### src/rtl/zint_arb_if.sv
// Bus bundle between the ports block, the ZX INT arbiter and the open-drain zint_n driver.
// The arbiter uses the slave modport; whatever drives requests, enables and acks uses master.
interface zint_arb_if;
    logic       w5300_int_n;
    logic       sl811_intrq;
    logic       ena_w5300_int;
    logic       ena_sl811_int;
    logic       ena_zxbus_int;
    logic       ack_stb;
    logic [1:0] ack_mask;
    logic [1:0] pending;
    logic [1:0] src;
    logic       int_active;
    logic       internal_int;

    modport master (
        output w5300_int_n, sl811_intrq,
        output ena_w5300_int, ena_sl811_int, ena_zxbus_int,
        output ack_stb, ack_mask,
        input  pending, src, int_active, internal_int
    );

    modport slave (
        input  w5300_int_n, sl811_intrq,
        input  ena_w5300_int, ena_sl811_int, ena_zxbus_int,
        input  ack_stb, ack_mask,
        output pending, src, int_active, internal_int
    );
endinterface

### src/rtl/zint_arb.sv
// zint_arb: shares the single ZX-bus INT line between the W5300 and SL811 interrupts.
// Requests are synchronised and edge-detected into pending bits; a round-robin FSM
// drives a fixed-width INT pulse followed by a mandatory re-arm gap.
module zint_arb #(
    parameter int PULSE_CYC = 32,
    parameter int GAP_CYC   = 256,
    parameter int CNT_W     = 9
) (
    input  logic       clk,
    input  logic       rst_n,
    zint_arb_if.slave  bus
);

    typedef enum logic [1:0] {
        IDLE  = 2'd0,
        PULSE = 2'd1,
        GAP   = 2'd2
    } state_t;

    localparam logic [CNT_W-1:0] C_PULSE_LOAD = CNT_W'(PULSE_CYC - 1);
    localparam logic [CNT_W-1:0] C_GAP_LOAD   = CNT_W'(GAP_CYC - 1);

    logic [1:0]       w_req;
    logic [1:0]       w_ena;
    logic [1:0]       w_rise;
    logic [1:0]       w_ack_clr;
    logic [1:0]       w_pending_nxt;
    logic             w_settled;
    logic             w_grant;

    logic [1:0]       r_sync1;
    logic [1:0]       r_sync2;
    logic [1:0]       r_hist;
    logic [1:0]       r_settle;
    logic [1:0]       r_pending;
    logic [1:0]       r_src;
    logic             r_last;
    logic             r_int_active;
    logic [CNT_W-1:0] r_cnt;
    state_t           r_state;

    // Bit 0 is the W5300, bit 1 the SL811; both normalised to active-high.
    assign w_req = {bus.sl811_intrq, ~bus.w5300_int_n};
    assign w_ena = {bus.ena_sl811_int, bus.ena_w5300_int};

    // After reset the synchroniser and history flops start at 0, so a request held
    // through reset would look like a rising edge once it reaches sync2. Edges are
    // ignored until hist has caught up with sync2 (three clocks after reset).
    assign w_settled = (r_settle == 2'd3);
    assign w_rise    = r_sync2 & ~r_hist & {2{w_settled}};

    // Disable clears a bit unconditionally; otherwise a new edge beats a coincident ack.
    assign w_ack_clr     = {2{bus.ack_stb}} & bus.ack_mask;
    assign w_pending_nxt = w_ena & (w_rise | (r_pending & ~w_ack_clr));

    // On a tie serve the source that did not get the previous pulse.
    assign w_grant = (r_pending == 2'b11) ? ~r_last : r_pending[1];

    // Two-flop synchroniser, history flop and the post-reset settle counter.
    always_ff @(posedge clk) begin
        if (!rst_n) begin
            r_sync1  <= 2'b00;
            r_sync2  <= 2'b00;
            r_hist   <= 2'b00;
            r_settle <= 2'd0;
        end else begin
            r_sync1 <= w_req;
            r_sync2 <= r_sync1;
            r_hist  <= r_sync2;
            if (!w_settled) begin
                r_settle <= r_settle + 2'd1;
            end
        end
    end

    // Pending request latches, set by a request edge and cleared by ack or disable.
    always_ff @(posedge clk) begin
        if (!rst_n) begin
            r_pending <= 2'b00;
        end else begin
            r_pending <= w_pending_nxt;
        end
    end

    // Pulse/gap FSM with round-robin grant; INT and src are registered here.
    always_ff @(posedge clk) begin
        if (!rst_n) begin
            r_state      <= IDLE;
            r_cnt        <= '0;
            r_last       <= 1'b1;
            r_src        <= 2'b00;
            r_int_active <= 1'b0;
        end else begin
            case (r_state)
                IDLE: begin
                    if (bus.ena_zxbus_int && (|r_pending)) begin
                        r_cnt        <= C_PULSE_LOAD;
                        r_src        <= w_grant ? 2'b10 : 2'b01;
                        r_last       <= w_grant;
                        r_int_active <= 1'b1;
                        r_state      <= PULSE;
                    end
                end
                PULSE: begin
                    if (!bus.ena_zxbus_int || (r_cnt == '0)) begin
                        r_cnt        <= C_GAP_LOAD;
                        r_int_active <= 1'b0;
                        r_state      <= GAP;
                    end else begin
                        r_cnt <= r_cnt - 1'b1;
                    end
                end
                GAP: begin
                    if (r_cnt == '0) begin
                        r_state <= IDLE;
                    end else begin
                        r_cnt <= r_cnt - 1'b1;
                    end
                end
                default: begin
                    r_state      <= IDLE;
                    r_int_active <= 1'b0;
                end
            endcase
        end
    end

    assign bus.pending      = r_pending;
    assign bus.src          = r_src;
    assign bus.int_active   = r_int_active;
    assign bus.internal_int = |r_pending;

endmodule

### src/flat_wrapper.sv
// flat-port wrapper written by rule: the top's interface ports become plain ports
module zint_arb_flat 
#(
    parameter int PULSE_CYC = 32,
    parameter int GAP_CYC   = 256,
    parameter int CNT_W     = 9
)
  (clk, rst_n, bus_w5300_int_n, bus_sl811_intrq, bus_ena_w5300_int, bus_ena_sl811_int, bus_ena_zxbus_int, bus_ack_stb, bus_ack_mask, bus_pending, bus_src, bus_int_active, bus_internal_int);
  zint_arb_if bus_i ();
  input  logic clk;
  input  logic rst_n;
  input wire logic [$bits(bus_i.w5300_int_n)-1:0] bus_w5300_int_n;
  input wire logic [$bits(bus_i.sl811_intrq)-1:0] bus_sl811_intrq;
  input wire logic [$bits(bus_i.ena_w5300_int)-1:0] bus_ena_w5300_int;
  input wire logic [$bits(bus_i.ena_sl811_int)-1:0] bus_ena_sl811_int;
  input wire logic [$bits(bus_i.ena_zxbus_int)-1:0] bus_ena_zxbus_int;
  input wire logic [$bits(bus_i.ack_stb)-1:0] bus_ack_stb;
  input wire logic [$bits(bus_i.ack_mask)-1:0] bus_ack_mask;
  output wire logic [$bits(bus_i.pending)-1:0] bus_pending;
  output wire logic [$bits(bus_i.src)-1:0] bus_src;
  output wire logic [$bits(bus_i.int_active)-1:0] bus_int_active;
  output wire logic [$bits(bus_i.internal_int)-1:0] bus_internal_int;
  assign bus_i.w5300_int_n = bus_w5300_int_n;
  assign bus_i.sl811_intrq = bus_sl811_intrq;
  assign bus_i.ena_w5300_int = bus_ena_w5300_int;
  assign bus_i.ena_sl811_int = bus_ena_sl811_int;
  assign bus_i.ena_zxbus_int = bus_ena_zxbus_int;
  assign bus_i.ack_stb = bus_ack_stb;
  assign bus_i.ack_mask = bus_ack_mask;
  assign bus_pending = bus_i.pending;
  assign bus_src = bus_i.src;
  assign bus_int_active = bus_i.int_active;
  assign bus_internal_int = bus_i.internal_int;
  zint_arb #(.PULSE_CYC(PULSE_CYC), .GAP_CYC(GAP_CYC), .CNT_W(CNT_W)) u_core (.clk(clk), .rst_n(rst_n), .bus(bus_i));
endmodule
### config.mk
export PLATFORM = asap7
export DESIGN_NAME = zint_arb_flat
export DESIGN_NICKNAME = d
export VERILOG_FILES = /design/src/rtl/zint_arb_if.sv /design/src/rtl/zint_arb.sv /design/src/flat_wrapper.sv
export SDC_FILE = /design/constraint.sdc
export NUM_CORES = 1
export LEC_CHECK = 0
export BUFFER_PORTS_ARGS = -buffer_cell BUFx2_ASAP7_75t_R
export CELL_PAD_IN_SITES_DETAIL_PLACEMENT = 2
export CELL_PAD_IN_SITES_GLOBAL_PLACEMENT = 2
export CORE_MARGIN = 1.5
export CORE_UTILIZATION = 42
export CORNER = TC
export CTS_BUF_LIST = BUFx4_ASAP7_75t_R
export DETAILED_ROUTE_END_ITERATION = 7
export PLACE_DENSITY_LB_ADDON = 0.08
export SYNTH_ARGS = -nofsm -noshare
export SYNTH_HDL_FRONTEND = slang
export SYNTH_SLANG_ARGS = --single-unit
export TNS_END_PERCENT = 20
### constraint.sdc
# times in ps, capacitances in fF
create_clock -name clk -period 661 [get_ports clk]
set_clock_uncertainty 10 [all_clocks]
set_input_delay 33.05 -clock clk [delete_from_list [all_inputs] [get_ports clk]]
set_output_delay 33.05 -clock clk [all_outputs]
set_load 1 [all_outputs]
# == Word level (Yosys, flattened, before mapping) ==
# Cells that the tools add are included.
# word_totals
in_bits,10
wordCells,55
output_inout_bits,6
register_bits,25
# classes
muxes,13
add_sub_neg,2
n_reduce_logical,11
eq_ne,8
n_bitwise,11
# ops
op,n
2-to-1 mux 9 bit,3
case mux 9 bit (3 select lines),1
bitwise AND 2 bit,5
zero test 9 bit,1
AND reduction 3 bit,3
"subtractor 9 x 1 -> 9 bit, second input constant",1
2-to-1 mux 2 bit,4
"== test 2 bit, second input constant",3
"inequality test 2 x 1 -> 1 bit, second input constant",3
case mux 2 bit (3 select lines),1
NOT 2 bit,2
2-to-1 mux 1 bit,3
NOT 1 bit,3
case mux 1 bit (3 select lines),1
nonzero test 3 bit,1
"adder 2 x 1 -> 2 bit, second input constant",1
"== test 2 x 1 -> 1 bit, second input constant",1
zero test 2 bit,1
"inequality test 2 bit, second input constant",1
OR 2 bit,1
AND reduction 2 bit,1
OR reduction 2 bit,1
logical AND 1 bit,1
zero test 1 bit,1
logical OR 1 bit,1

# == Depth between registers and ports, before layout ==
# Gate-level depths: netlist (run 1).
# logic_depth
depth_word,5
depth_mapped,7
mapped_depth_nobuf,5

# == Worst setup path after synthesis (run 1) ==
# OpenSTA, ideal clock, no wires.
# synth_path
path_kind,register to register
start,reg u_core.r_cnt[0]
end,reg u_core.r_cnt[6]
t_required_ps,630.9
path_stages_with_launch,7
n_path_buf,1
arrival_ps,260.4
synth_period_minus_slack_ps,290.5
path_slack_ps,370.5
setup_time_ps,20.1
cell_sequence,DFFHQNx1 AND5x2 AND4x2 OA21x2 BUFx3 OA21x2 OA211x2
# synth_via
elab_chain_cells,4
word_cells_on_any_way,8
classes_between,1 x add/sub; 1 x eq/ne; 3 x mux; 3 x reduce/logical
# synth_rtl
element,line,rtl
from (decl),zint_arb.sv:39,logic [CNT_W-1:0] r_cnt;
from (signal assigned),zint_arb.sv:110,r_cnt <= r_cnt - 1'b1;
from (signal assigned),zint_arb.sv:117,r_cnt <= r_cnt - 1'b1;
branches (longest 4 deep; another with subtractor 9 x 1 -> 9 bit),--,
# Several ways; the timed one is not identified. The select of a mux whose other input is x is not followed.
# A chain may end at the register's enable or synchronous reset.

# == Worst setup path in the final report (run 1) ==
# layout_path
start,reg u_core.r_cnt[0]
end,reg u_core.r_cnt[2]
# The elaborated chain is that of the path after synthesis.

==> results of run 1 <==
per-layer routing:
layer	vias up	track usage, %
M2	630	9.78
M3	34	10.5
M4	16	1.68
M5	0	2.12
M6	0	0
M1	474	-
M7	-	0
final timing paths:
check	startpoint	endpoint	slack (ps)
min	bus_sl811_intrq	u_core.r_sync1[1]	2
max	u_core.r_cnt[0]	u_core.r_cnt[2]	354
max reg2reg	u_core.r_cnt[0]	u_core.r_cnt[2]	354
min reg2reg	u_core.r_sync1[1]	u_core.r_sync2[1]	40
registers in the layout (all words and copies together), names as in the netlist:
name                   cells
u_core.r_hist              2
u_core.bus.src             2
u_core.r_sync2             2
u_core.bus.int_active      1
u_core.r_cnt               9
u_core.r_state             2
u_core.bus.pending         2
u_core.r_last              1
u_core.r_sync1             2
u_core.r_settle            2
stage by stage:
step	cell area, sq um	setup slack (ps)	power, W	cells	hold WS (ps)
2_1_floorplan	16.7	370	0.0000515	126	18.5
3_3_place_gp	18.8	364	0.0000529	181	35.0
3_5_place_dp	18.8	358	0.0000530	181	35.7
4_1_cts	19.6	355	0.0000758	191	2.10
5_1_grt	19.6	345	0.0000773	191	0.899
6_report	19.6	354	0.0000754	191	1.89
what timing repair did:
action / CTS / global route
hold buffers: 6 / 0
setup buffers: 0 / 0
endpoints found under the hold margin: 4 / 0
cell families after synthesis:
logic type | after synthesis | share of synthesized area, %
XOR/XNOR | 1 | 0.958
flip-flops | 25 | 43.6
AND/OR/NAND/NOR | 42 | 24.7
buffers and inverters | 22 | 6.62
AO/OA/AOI/OAI | 36 | 24.1
final cells by class:
cell class	instances	area [sq um]
clock buffers	3	0.306
clock inverters	1	0.0875
fillers	254	17.6
inverters	18	0.787
multi-input cells	79	8.34
flip-flops and latches	25	7.29
well taps	44	1.28
repair buffers	21	1.53
layout by cell type, fill, tap and decap left out, types with 5 or more instances in the layout:
master	synthesis	final
AND2x2	9	9
AND3x1	6	6
AOI21x1	5	5
BUFx2	2	21
DFFHQNx1	25	25
INVx1	18	18
NAND2x1	9	9
NOR2x1	7	7
OA211x2	9	9
OA21x2	13	13
power by group through the flow:
| stage | logic [W] | clock network [W] | registers [W] |
|---|---|---|---|
| final | 0.00000555 | 0.0000237 | 0.0000461 |
| after global routing | 0.00000586 | 0.0000253 | 0.0000462 |
| after CTS | 0.00000559 | 0.0000241 | 0.0000461 |
| after detailed placement | 0.00000498 | 0 | 0.0000480 |
| after global placement | 0.00000490 | 0 | 0.0000480 |
| after floorplan | 0.00000360 | 0 | 0.0000479 |
worst reg2reg max path: cells and delay by family, from the launching register on:
kind	cells	stage delay, ps
AND/OR/NAND/NOR	4	184
AO/OA/AOI/OAI	1	36
flip-flops	1	76
==> impl_metrics.env, run 1 <==
export IMPL_powerDensity_nw_per_um2=3840
export IMPL_clock_fmax_ghz=3.26
export IMPL_ioPinCount=16
export IMPL_slew_headroom_pct=75.8
export IMPL_ys_flop_type="DFFHQNx1"
export IMPL_synth_seq_cells=25
export IMPL_dieArea_sq_um=86.7
export IMPL_hold_viol_final=0
export IMPL_status="finished clean"
export IMPL_cts_htree_levels=1
export IMPL_hp_class="input pin to flip-flop"
export IMPL_syn_area_sq_um=16.7
export IMPL_reg2reg_depth=5
export IMPL_ant_nets=0
export IMPL_crit_family="simple AND/OR/NAND/NOR gates"
export IMPL_cp_slowest_stage_delay_ps=76
export IMPL_start_util_pct=45.0
export IMPL_globalplace_congestion=0.468
export IMPL_area_delta_synth_final_pct=17.2
export IMPL_rsz0062_at_grt="false"
export IMPL_synth_largest_area_cell="DFFHQNx1"
export IMPL_drc=0
export IMPL_pwr_share_clk_pct=31.5
export IMPL_internal_power_w=0.0000572
export IMPL_final_setup_tns_ps=0
export IMPL_yosysTopAreaCellShare_pct=43.6
export IMPL_diodes=0
export IMPL_crit_fanout=7
export IMPL_yosysMostFrequentCell="DFFHQNx1"
export IMPL_drive_above_1_share_pct=41.5
export IMPL_wl_per_cell_um=1.69
export IMPL_crit_type="flip-flop to flip-flop"
export IMPL_grt_pass1_vias=1240
export IMPL_clkLatencyLatePin_ps=55
export IMPL_synthArstFlopShare_pct=0
export IMPL_cp_num_buf_inv=0
export IMPL_p_leak_nw=18.4
export IMPL_startpoint_type="flip-flop"
export IMPL_crit_slowest_cell="DFFHQNx1"
export IMPL_ys_seq_area_share_pct=43.6
export IMPL_ir_worst_vdd_uv=1180
export IMPL_coreArea_sq_um=37.2
export IMPL_rows=22
export IMPL_seq_power_share_pct=61.2
export IMPL_routed_via_density=6.04
export IMPL_power_net_switching_w=0.0000181
export IMPL_dp_final_hpwl_um=238
export IMPL_worst_slew_pin_slew_ps=77.5
export IMPL_ys_types=26
export IMPL_cp_depth=5
export IMPL_avgSynthCellArea_sq_um=0.133
export IMPL_cts_sinks=25
export IMPL_gr_usage_all_layers_pct=4.95
export IMPL_cts_tree="done"
export IMPL_wl_m2_um=127
export IMPL_combPwrFrac_pct=7.4
export IMPL_finalSetupViolations=0
export IMPL_die_h_um=9.31
export IMPL_dr_wl_m3_um=163
export IMPL_vias=1154
export IMPL_maxCapViolCount=0
export IMPL_arrival_ps=351
export IMPL_grt_pass1_wl_um=568
export IMPL_post_route_period_util_pct=46.4
export IMPL_clk_pin_slew_worst_paths_ps=28
export IMPL_cts_root_buffer="BUFx4"
export IMPL_highest_layer="M5"
export IMPL_fp_dieW_um=9.31
export IMPL_netSwitchingFraction_pct=24.0
export IMPL_grt_max_degree=21
export IMPL_cts_buffer_depth=2
export IMPL_fin_crit_ps=307
export IMPL_final_util_pct=52.7
export IMPL_cp_data_required_time_ps=705
export IMPL_synth_fp_nets=136
export IMPL_finalMaxSlewViolations=0
export IMPL_critPathCaptureType="flip-flop"
export IMPL_dr_pass1_iters=3
export IMPL_wirelength_um=322
export IMPL_drt_iter0_drc=29
export IMPL_cts_resized=0
export IMPL_syn_inst=126
export IMPL_port_buffers=15
export IMPL_hold_path_depth=3
export IMPL_crit_path_cell_trace="AND5x2 > AND5x1 > OR3x2 > OR5x1 > OA211x2"
export IMPL_layout_nets=158
export IMPL_synthTopCellsByCount="25 x DFFHQNx1, 18 x INVx1, 13 x OA21x2"
export IMPL_ys_top_cells_by_area="DFFHQNx1 44%, OA21x2 7.9%, OA211x2 6.3%"
export IMPL_wl_m4_um=14
export IMPL_overflow=0
export IMPL_cts_buffers=3
export IMPL_synth_warnings=1
(Power assumes the default switching activity.)
==> run 2: changes to the inputs <==
Settings changed: CORE_UTILIZATION 42 to 39.
Clock period 661 ps to 300 ps, I/O delays scaled along.
==> impl_metrics.env, run 2 (synthesized netlist as in run 1, its figures left out) <==
export IMPL_dp_final_hpwl_um=262
export IMPL_slew_headroom_pct=76.4
export IMPL_ioPinCount=16
export IMPL_grt_pass1_vias=1274
export IMPL_die_h_um=9.55
export IMPL_crit_fanout=7
export IMPL_startpoint_type="flip-flop"
export IMPL_area_delta_synth_final_pct=23.8
export IMPL_overflow=0
export IMPL_grt_pass1_wl_um=622
export IMPL_netSwitchingFraction_pct=23.7
export IMPL_dr_wl_m3_um=168
export IMPL_post_route_period_util_pct=95.2
export IMPL_p_total_w=0.000166
export IMPL_cts_hold_buf=13
export IMPL_coreArea_sq_um=40.6
export IMPL_arrival_ps=329
export IMPL_powerDensity_nw_per_um2=8040
export IMPL_rsz0062_at_grt="false"
export IMPL_largest_reg_flops=9
export IMPL_cts_buffers=3
export IMPL_layout_commonest_cell="BUFx2"
export IMPL_combPwrFrac_pct=8.3
export IMPL_hold_viol_final=0
export IMPL_clk_pin_slew_worst_paths_ps=28
export IMPL_rows=23
export IMPL_max_flop_register="u_core.r_cnt"
export IMPL_routed_via_density=5.92
export IMPL_holdWs_ps=4.77
export IMPL_status="finished clean"
export IMPL_globalplace_congestion=0.500
export IMPL_post_cts_setup_buffers=0
export IMPL_ir_worst_vdd_uv=3160
export IMPL_drc=0
export IMPL_wl_per_cell_um=1.76
export IMPL_port_buffers=15
export IMPL_instances_no_fill=206
export IMPL_final_setup_tns_ps=0
export IMPL_layout_common_cells="28 x BUFx2, 25 x DFFHQNx1, 18 x INVx1"
export IMPL_place_inst=189
export IMPL_critPathCaptureType="flip-flop"
export IMPL_p_leak_nw=20.3
export IMPL_highest_layer="M5"
export IMPL_cts_sinks=25
export IMPL_worst_slew_pin_slew_ps=75.6
export IMPL_cts_htree_levels=1
export IMPL_hp_class="input pin to flip-flop"
export IMPL_fp_dieW_um=9.55
export IMPL_seq_power_share_pct=61.0
export IMPL_grt_max_degree=21
export IMPL_cts_resized=0
export IMPL_finalSetupViolations=0
export IMPL_crit_type="flip-flop to flip-flop"
export IMPL_clock_fmax_ghz=3.50
export IMPL_drive_above_1_share_pct=46.3
export IMPL_clkLatencyLatePin_ps=54
export IMPL_vias=1219
export IMPL_maxCapViolCount=0
export IMPL_wirelength_um=363
export IMPL_power_net_switching_w=0.0000394
export IMPL_cts_tree="done"
export IMPL_layout_nets=171
export IMPL_dr_pass1_iters=3
export IMPL_wl_m2_um=155
export IMPL_diodes=0
export IMPL_cts_root_buffer="BUFx4"
export IMPL_start_util_pct=41.3
export IMPL_wl_m4_um=24
export IMPL_ant_nets=0
export IMPL_cp_data_required_time_ps=343
export IMPL_dieArea_sq_um=91.2
export IMPL_pwr_share_clk_pct=30.8
export IMPL_finalMaxSlewViolations=0
export IMPL_cts_buffer_depth=2
export IMPL_internal_power_w=0.000127
export IMPL_fin_crit_ps=286
export IMPL_drt_iter0_drc=25
export IMPL_gr_usage_all_layers_pct=5.34
run 2: metrics by stage:
| stage | cell area, sq um | util [%] | setup WS, ps |
|---|---|---|---|
| global route | 20.7 | 51.1 | 7.69 |
| floorplan | 16.7 | - | 9.48 |
| detailed placement | 19.4 | 47.8 | 18.8 |
| global placement | 19.4 | 47.8 | 21.9 |
| CTS | 20.7 | 51.1 | 15.4 |
| finish | 20.7 | 51.1 | 14.3 |
run 2: final cells by class:
cell class	instances	area (sq um)
Clock buffer	3	0.306
Clock inverter	1	0.0875
Fill cell	287	19.9
Inverter	18	0.787
Multi-Input combinational cell	79	8.34
Sequential cell	25	7.29
Tap cell	46	1.34
Timing Repair Buffer	34	2.57
run 2: power groups by stage:
stage,sequential [W],combinational (W),clock (W)
2_1_floorplan,0.000106,0.00000791,0
4_1_cts,0.000101,0.0000137,0.0000532
3_3_place_gp,0.000106,0.0000110,0
5_1_grt,0.000102,0.0000146,0.0000549
3_5_place_dp,0.000106,0.0000113,0
6_report,0.000101,0.0000138,0.0000512
run 2: per-layer routing:
metal,up-vias,GRT usage [%]
M1,500,-
M2,665,12.3
M3,40,10.0
M4,14,1.82
M5,0,1.89
M6,0,0
M7,-,0
run 2: worst max-delay path: stages (launching register included):
cell,delay [ps]
DFFHQNx1,66
AND5x2,40
AND5x1,34
OR3x2,49
OR5x1,48
OA211x2,36
run 2: path summary, 6_finish.rpt:
kind	end	slack (ps)	from	depth (start not counted)
min	u_core.r_sync1[0]	5	bus_w5300_int_n	5
max	u_core.r_cnt[2]	14	u_core.r_cnt[3]	5
max reg2reg	u_core.r_cnt[2]	14	u_core.r_cnt[3]	5
min reg2reg	u_core.r_sync2[1]	40	u_core.r_sync1[1]	1
==> run 3: changes to the inputs <==
Settings changed: ABC_AREA from default to 1, CTS_CLUSTER_DIAMETER from default to 20, CTS_CLUSTER_SIZE from default to 24.
==> impl_metrics.env, run 3 <==
export IMPL_status="finished clean"
export IMPL_synth_fp_nets=159
export IMPL_arrival_ps=312
export IMPL_diodes=0
export IMPL_clk_pin_slew_worst_paths_ps=29
export IMPL_cts_resized=0
export IMPL_powerDensity_nw_per_um2=7540
export IMPL_clkLatencyLatePin_ps=55
export IMPL_synth_largest_area_cell="DFFHQNx1"
export IMPL_fp_dieW_um=9.97
export IMPL_dr_wl_m3_um=201
export IMPL_dp_final_hpwl_um=300
export IMPL_cts_hold_buf=14
export IMPL_num_fill_cells=354
export IMPL_final_util_pct=49.5
export IMPL_max_flop_register="u_core.r_cnt"
export IMPL_grt_pass1_vias=1411
export IMPL_final_setup_tns_ps=0
export IMPL_wl_m4_um=18
export IMPL_ys_seq_area_share_pct=38.4
export IMPL_maxCapViolCount=0
export IMPL_synth_compound_area_share_pct=26.4
export IMPL_cts_sinks=25
export IMPL_cts_buffers=3
export IMPL_drive_above_1_share_pct=29.9
export IMPL_routed_via_density=5.80
export IMPL_cp_data_required_time_ps=334
export IMPL_layout_commonest_cell="BUFx2"
export IMPL_slew_headroom_pct=68.7
export IMPL_synth_warnings=1
export IMPL_ys_flop_type="DFFHQNx1"
export IMPL_vias=1358
export IMPL_rsz0062_at_grt="false"
export IMPL_startpoint_type="flip-flop"
export IMPL_drt_iter0_drc=11
export IMPL_wl_per_cell_um=1.72
export IMPL_gr_usage_all_layers_pct=5.21
export IMPL_area_delta_synth_final_pct=21.7
export IMPL_synth_comb_area_leader="simple AND/OR/NAND/NOR gates"
export IMPL_cts_buffer_depth=2
export IMPL_port_buffers=15
export IMPL_critPathCaptureType="flip-flop"
export IMPL_synthTopCellsByCount="25 x DFFHQNx1, 25 x INVx1, 20 x AOI21x1"
export IMPL_post_cts_setup_buffers=0
export IMPL_die_h_um=9.97
export IMPL_synth_xor_area_share_pct=0.846
export IMPL_layout_nets=195
export IMPL_fin_crit_ps=279
export IMPL_avgSynthCellArea_sq_um=0.127
export IMPL_syn_inst=149
export IMPL_ir_worst_vdd_uv=1550
export IMPL_yosysTopAreaCellShare_pct=38.4
export IMPL_ioPinCount=16
export IMPL_ys_types=22
export IMPL_yosys_area_share_adder_pct=0
export IMPL_finalSetupViolations=0
export IMPL_start_util_pct=40.7
export IMPL_holdWs_ps=1.28
export IMPL_syn_area_sq_um=19.0
export IMPL_crit_fanout=8
export IMPL_finalMaxSlewViolations=0
export IMPL_grt_max_degree=16
export IMPL_dr_pass1_iters=3
export IMPL_cts_tree="done"
export IMPL_p_leak_nw=21.4
export IMPL_synth_seq_cells=25
export IMPL_globalplace_congestion=0.507
export IMPL_ant_nets=0
export IMPL_fin_ws_ps=21.4
export IMPL_coreArea_sq_um=46.7
export IMPL_overflow=0
export IMPL_wl_m2_um=170
export IMPL_post_route_period_util_pct=92.9
export IMPL_largest_reg_flops=9
export IMPL_hp_class="input pin to flip-flop"
export IMPL_hold_viol_final=0
export IMPL_cts_htree_levels=1
export IMPL_grt_pass1_wl_um=664
export IMPL_layout_common_cells="29 x BUFx2, 25 x INVx1, 25 x DFFHQNx1"
export IMPL_dp_slack_ps=21.9
export IMPL_worst_slew_pin_slew_ps=100
export IMPL_dieArea_sq_um=99.5
export IMPL_ys_top_cells_by_area="DFFHQNx1 38%, AOI21x1 12%, NAND2x1 7.4%"
export IMPL_clock_fmax_ghz=3.59
export IMPL_wirelength_um=403
export IMPL_drc=0
export IMPL_cts_root_buffer="BUFx4"
export IMPL_synthSimpleGateAreaFrac_pct=27.1
export IMPL_synthArstFlopShare_pct=0
export IMPL_rows=25
export IMPL_crit_type="flip-flop to flip-flop"
==> run 3: cell types whose count changed after synthesis, moves of 9 or more <==
cell,change
OAI21x1,+10
OA21x2,-10
OA211x2,-9
AOI21x1,+15
==> run 3: logic make-up after synthesis <==
group                     after synthesis
and+or+nand+nor                        50
AOI/OAI and AO/OA                      45
buffers and inverters                  28
DFF                                    25
xor gates and xnor gates                1
==> run 3: through the flow <==
step | cell area, sq um | cells | total power, W
2_1_floorplan | 19.0 | 149 | 0.000119
3_3_place_gp | 21.7 | 216 | 0.000122
3_5_place_dp | 21.7 | 216 | 0.000122
5_1_grt | 23.1 | 234 | 0.000178
6_report | 23.1 | 234 | 0.000174
4_1_cts | 23.1 | 234 | 0.000175
==> run 3: path summary, 6_finish.rpt <==
| check | startpoint | end | slack [ps] | cells after the start |
|---|---|---|---|---|
| worst max-delay path | u_core.r_cnt[0] | u_core.r_cnt[5] | 21 | 7 |
| worst min-delay path | bus_ena_zxbus_int | u_core.bus.src[1] | 1 | 4 |
| worst max register to register | u_core.r_cnt[0] | u_core.r_cnt[5] | 21 | 7 |
| worst min register to register | u_core.r_sync1[0] | u_core.r_sync2[0] | 37 | 1 |
==> run 3: cell type report <==
| class | instances | area (sq um) | area share, % |
|---|---|---|---|
| multi-input cells | 96 | 10.3 | 44.6 |
| flip-flops and latches | 25 | 7.29 | 31.6 |
| repair buffers | 34 | 2.55 | 11.1 |
| well taps | 50 | 1.46 | 6.32 |
| inverters | 25 | 1.09 | 4.74 |
| clock buffers | 3 | 0.306 | 1.33 |
| clock inverters | 1 | 0.0875 | 0.379 |
==> run 3: per-layer routing <==
metal | vias to the layer above | share of wire [%] | GRT usage [%]
M1 | 550 | - | -
M2 | 752 | 42 | 11.3
M3 | 44 | 50 | 10.8
M4 | 12 | 4.5 | 1.14
M5 | 0 | 3.2 | 1.86
M6 | 0 | 0 | 0
M7 | - | 0 | 0
==> run 3: worst max-delay path: stages, from the launching register on <==
cell      delay, ps
DFFHQNx1         74
NAND2x2          28
NOR2x2           26
NAND2x2          24
OAI21x1          28
NAND2x2          40
OAI21x1          20
AOI21x1          14
==> run 3: power breakdown <==
part	internal, W	switching [W]	leakage [nW]
combinational	0.00000847	0.0000105	15.4
clock	0.0000199	0.0000331	0.460
sequential	0.000100	0.00000177	5.52
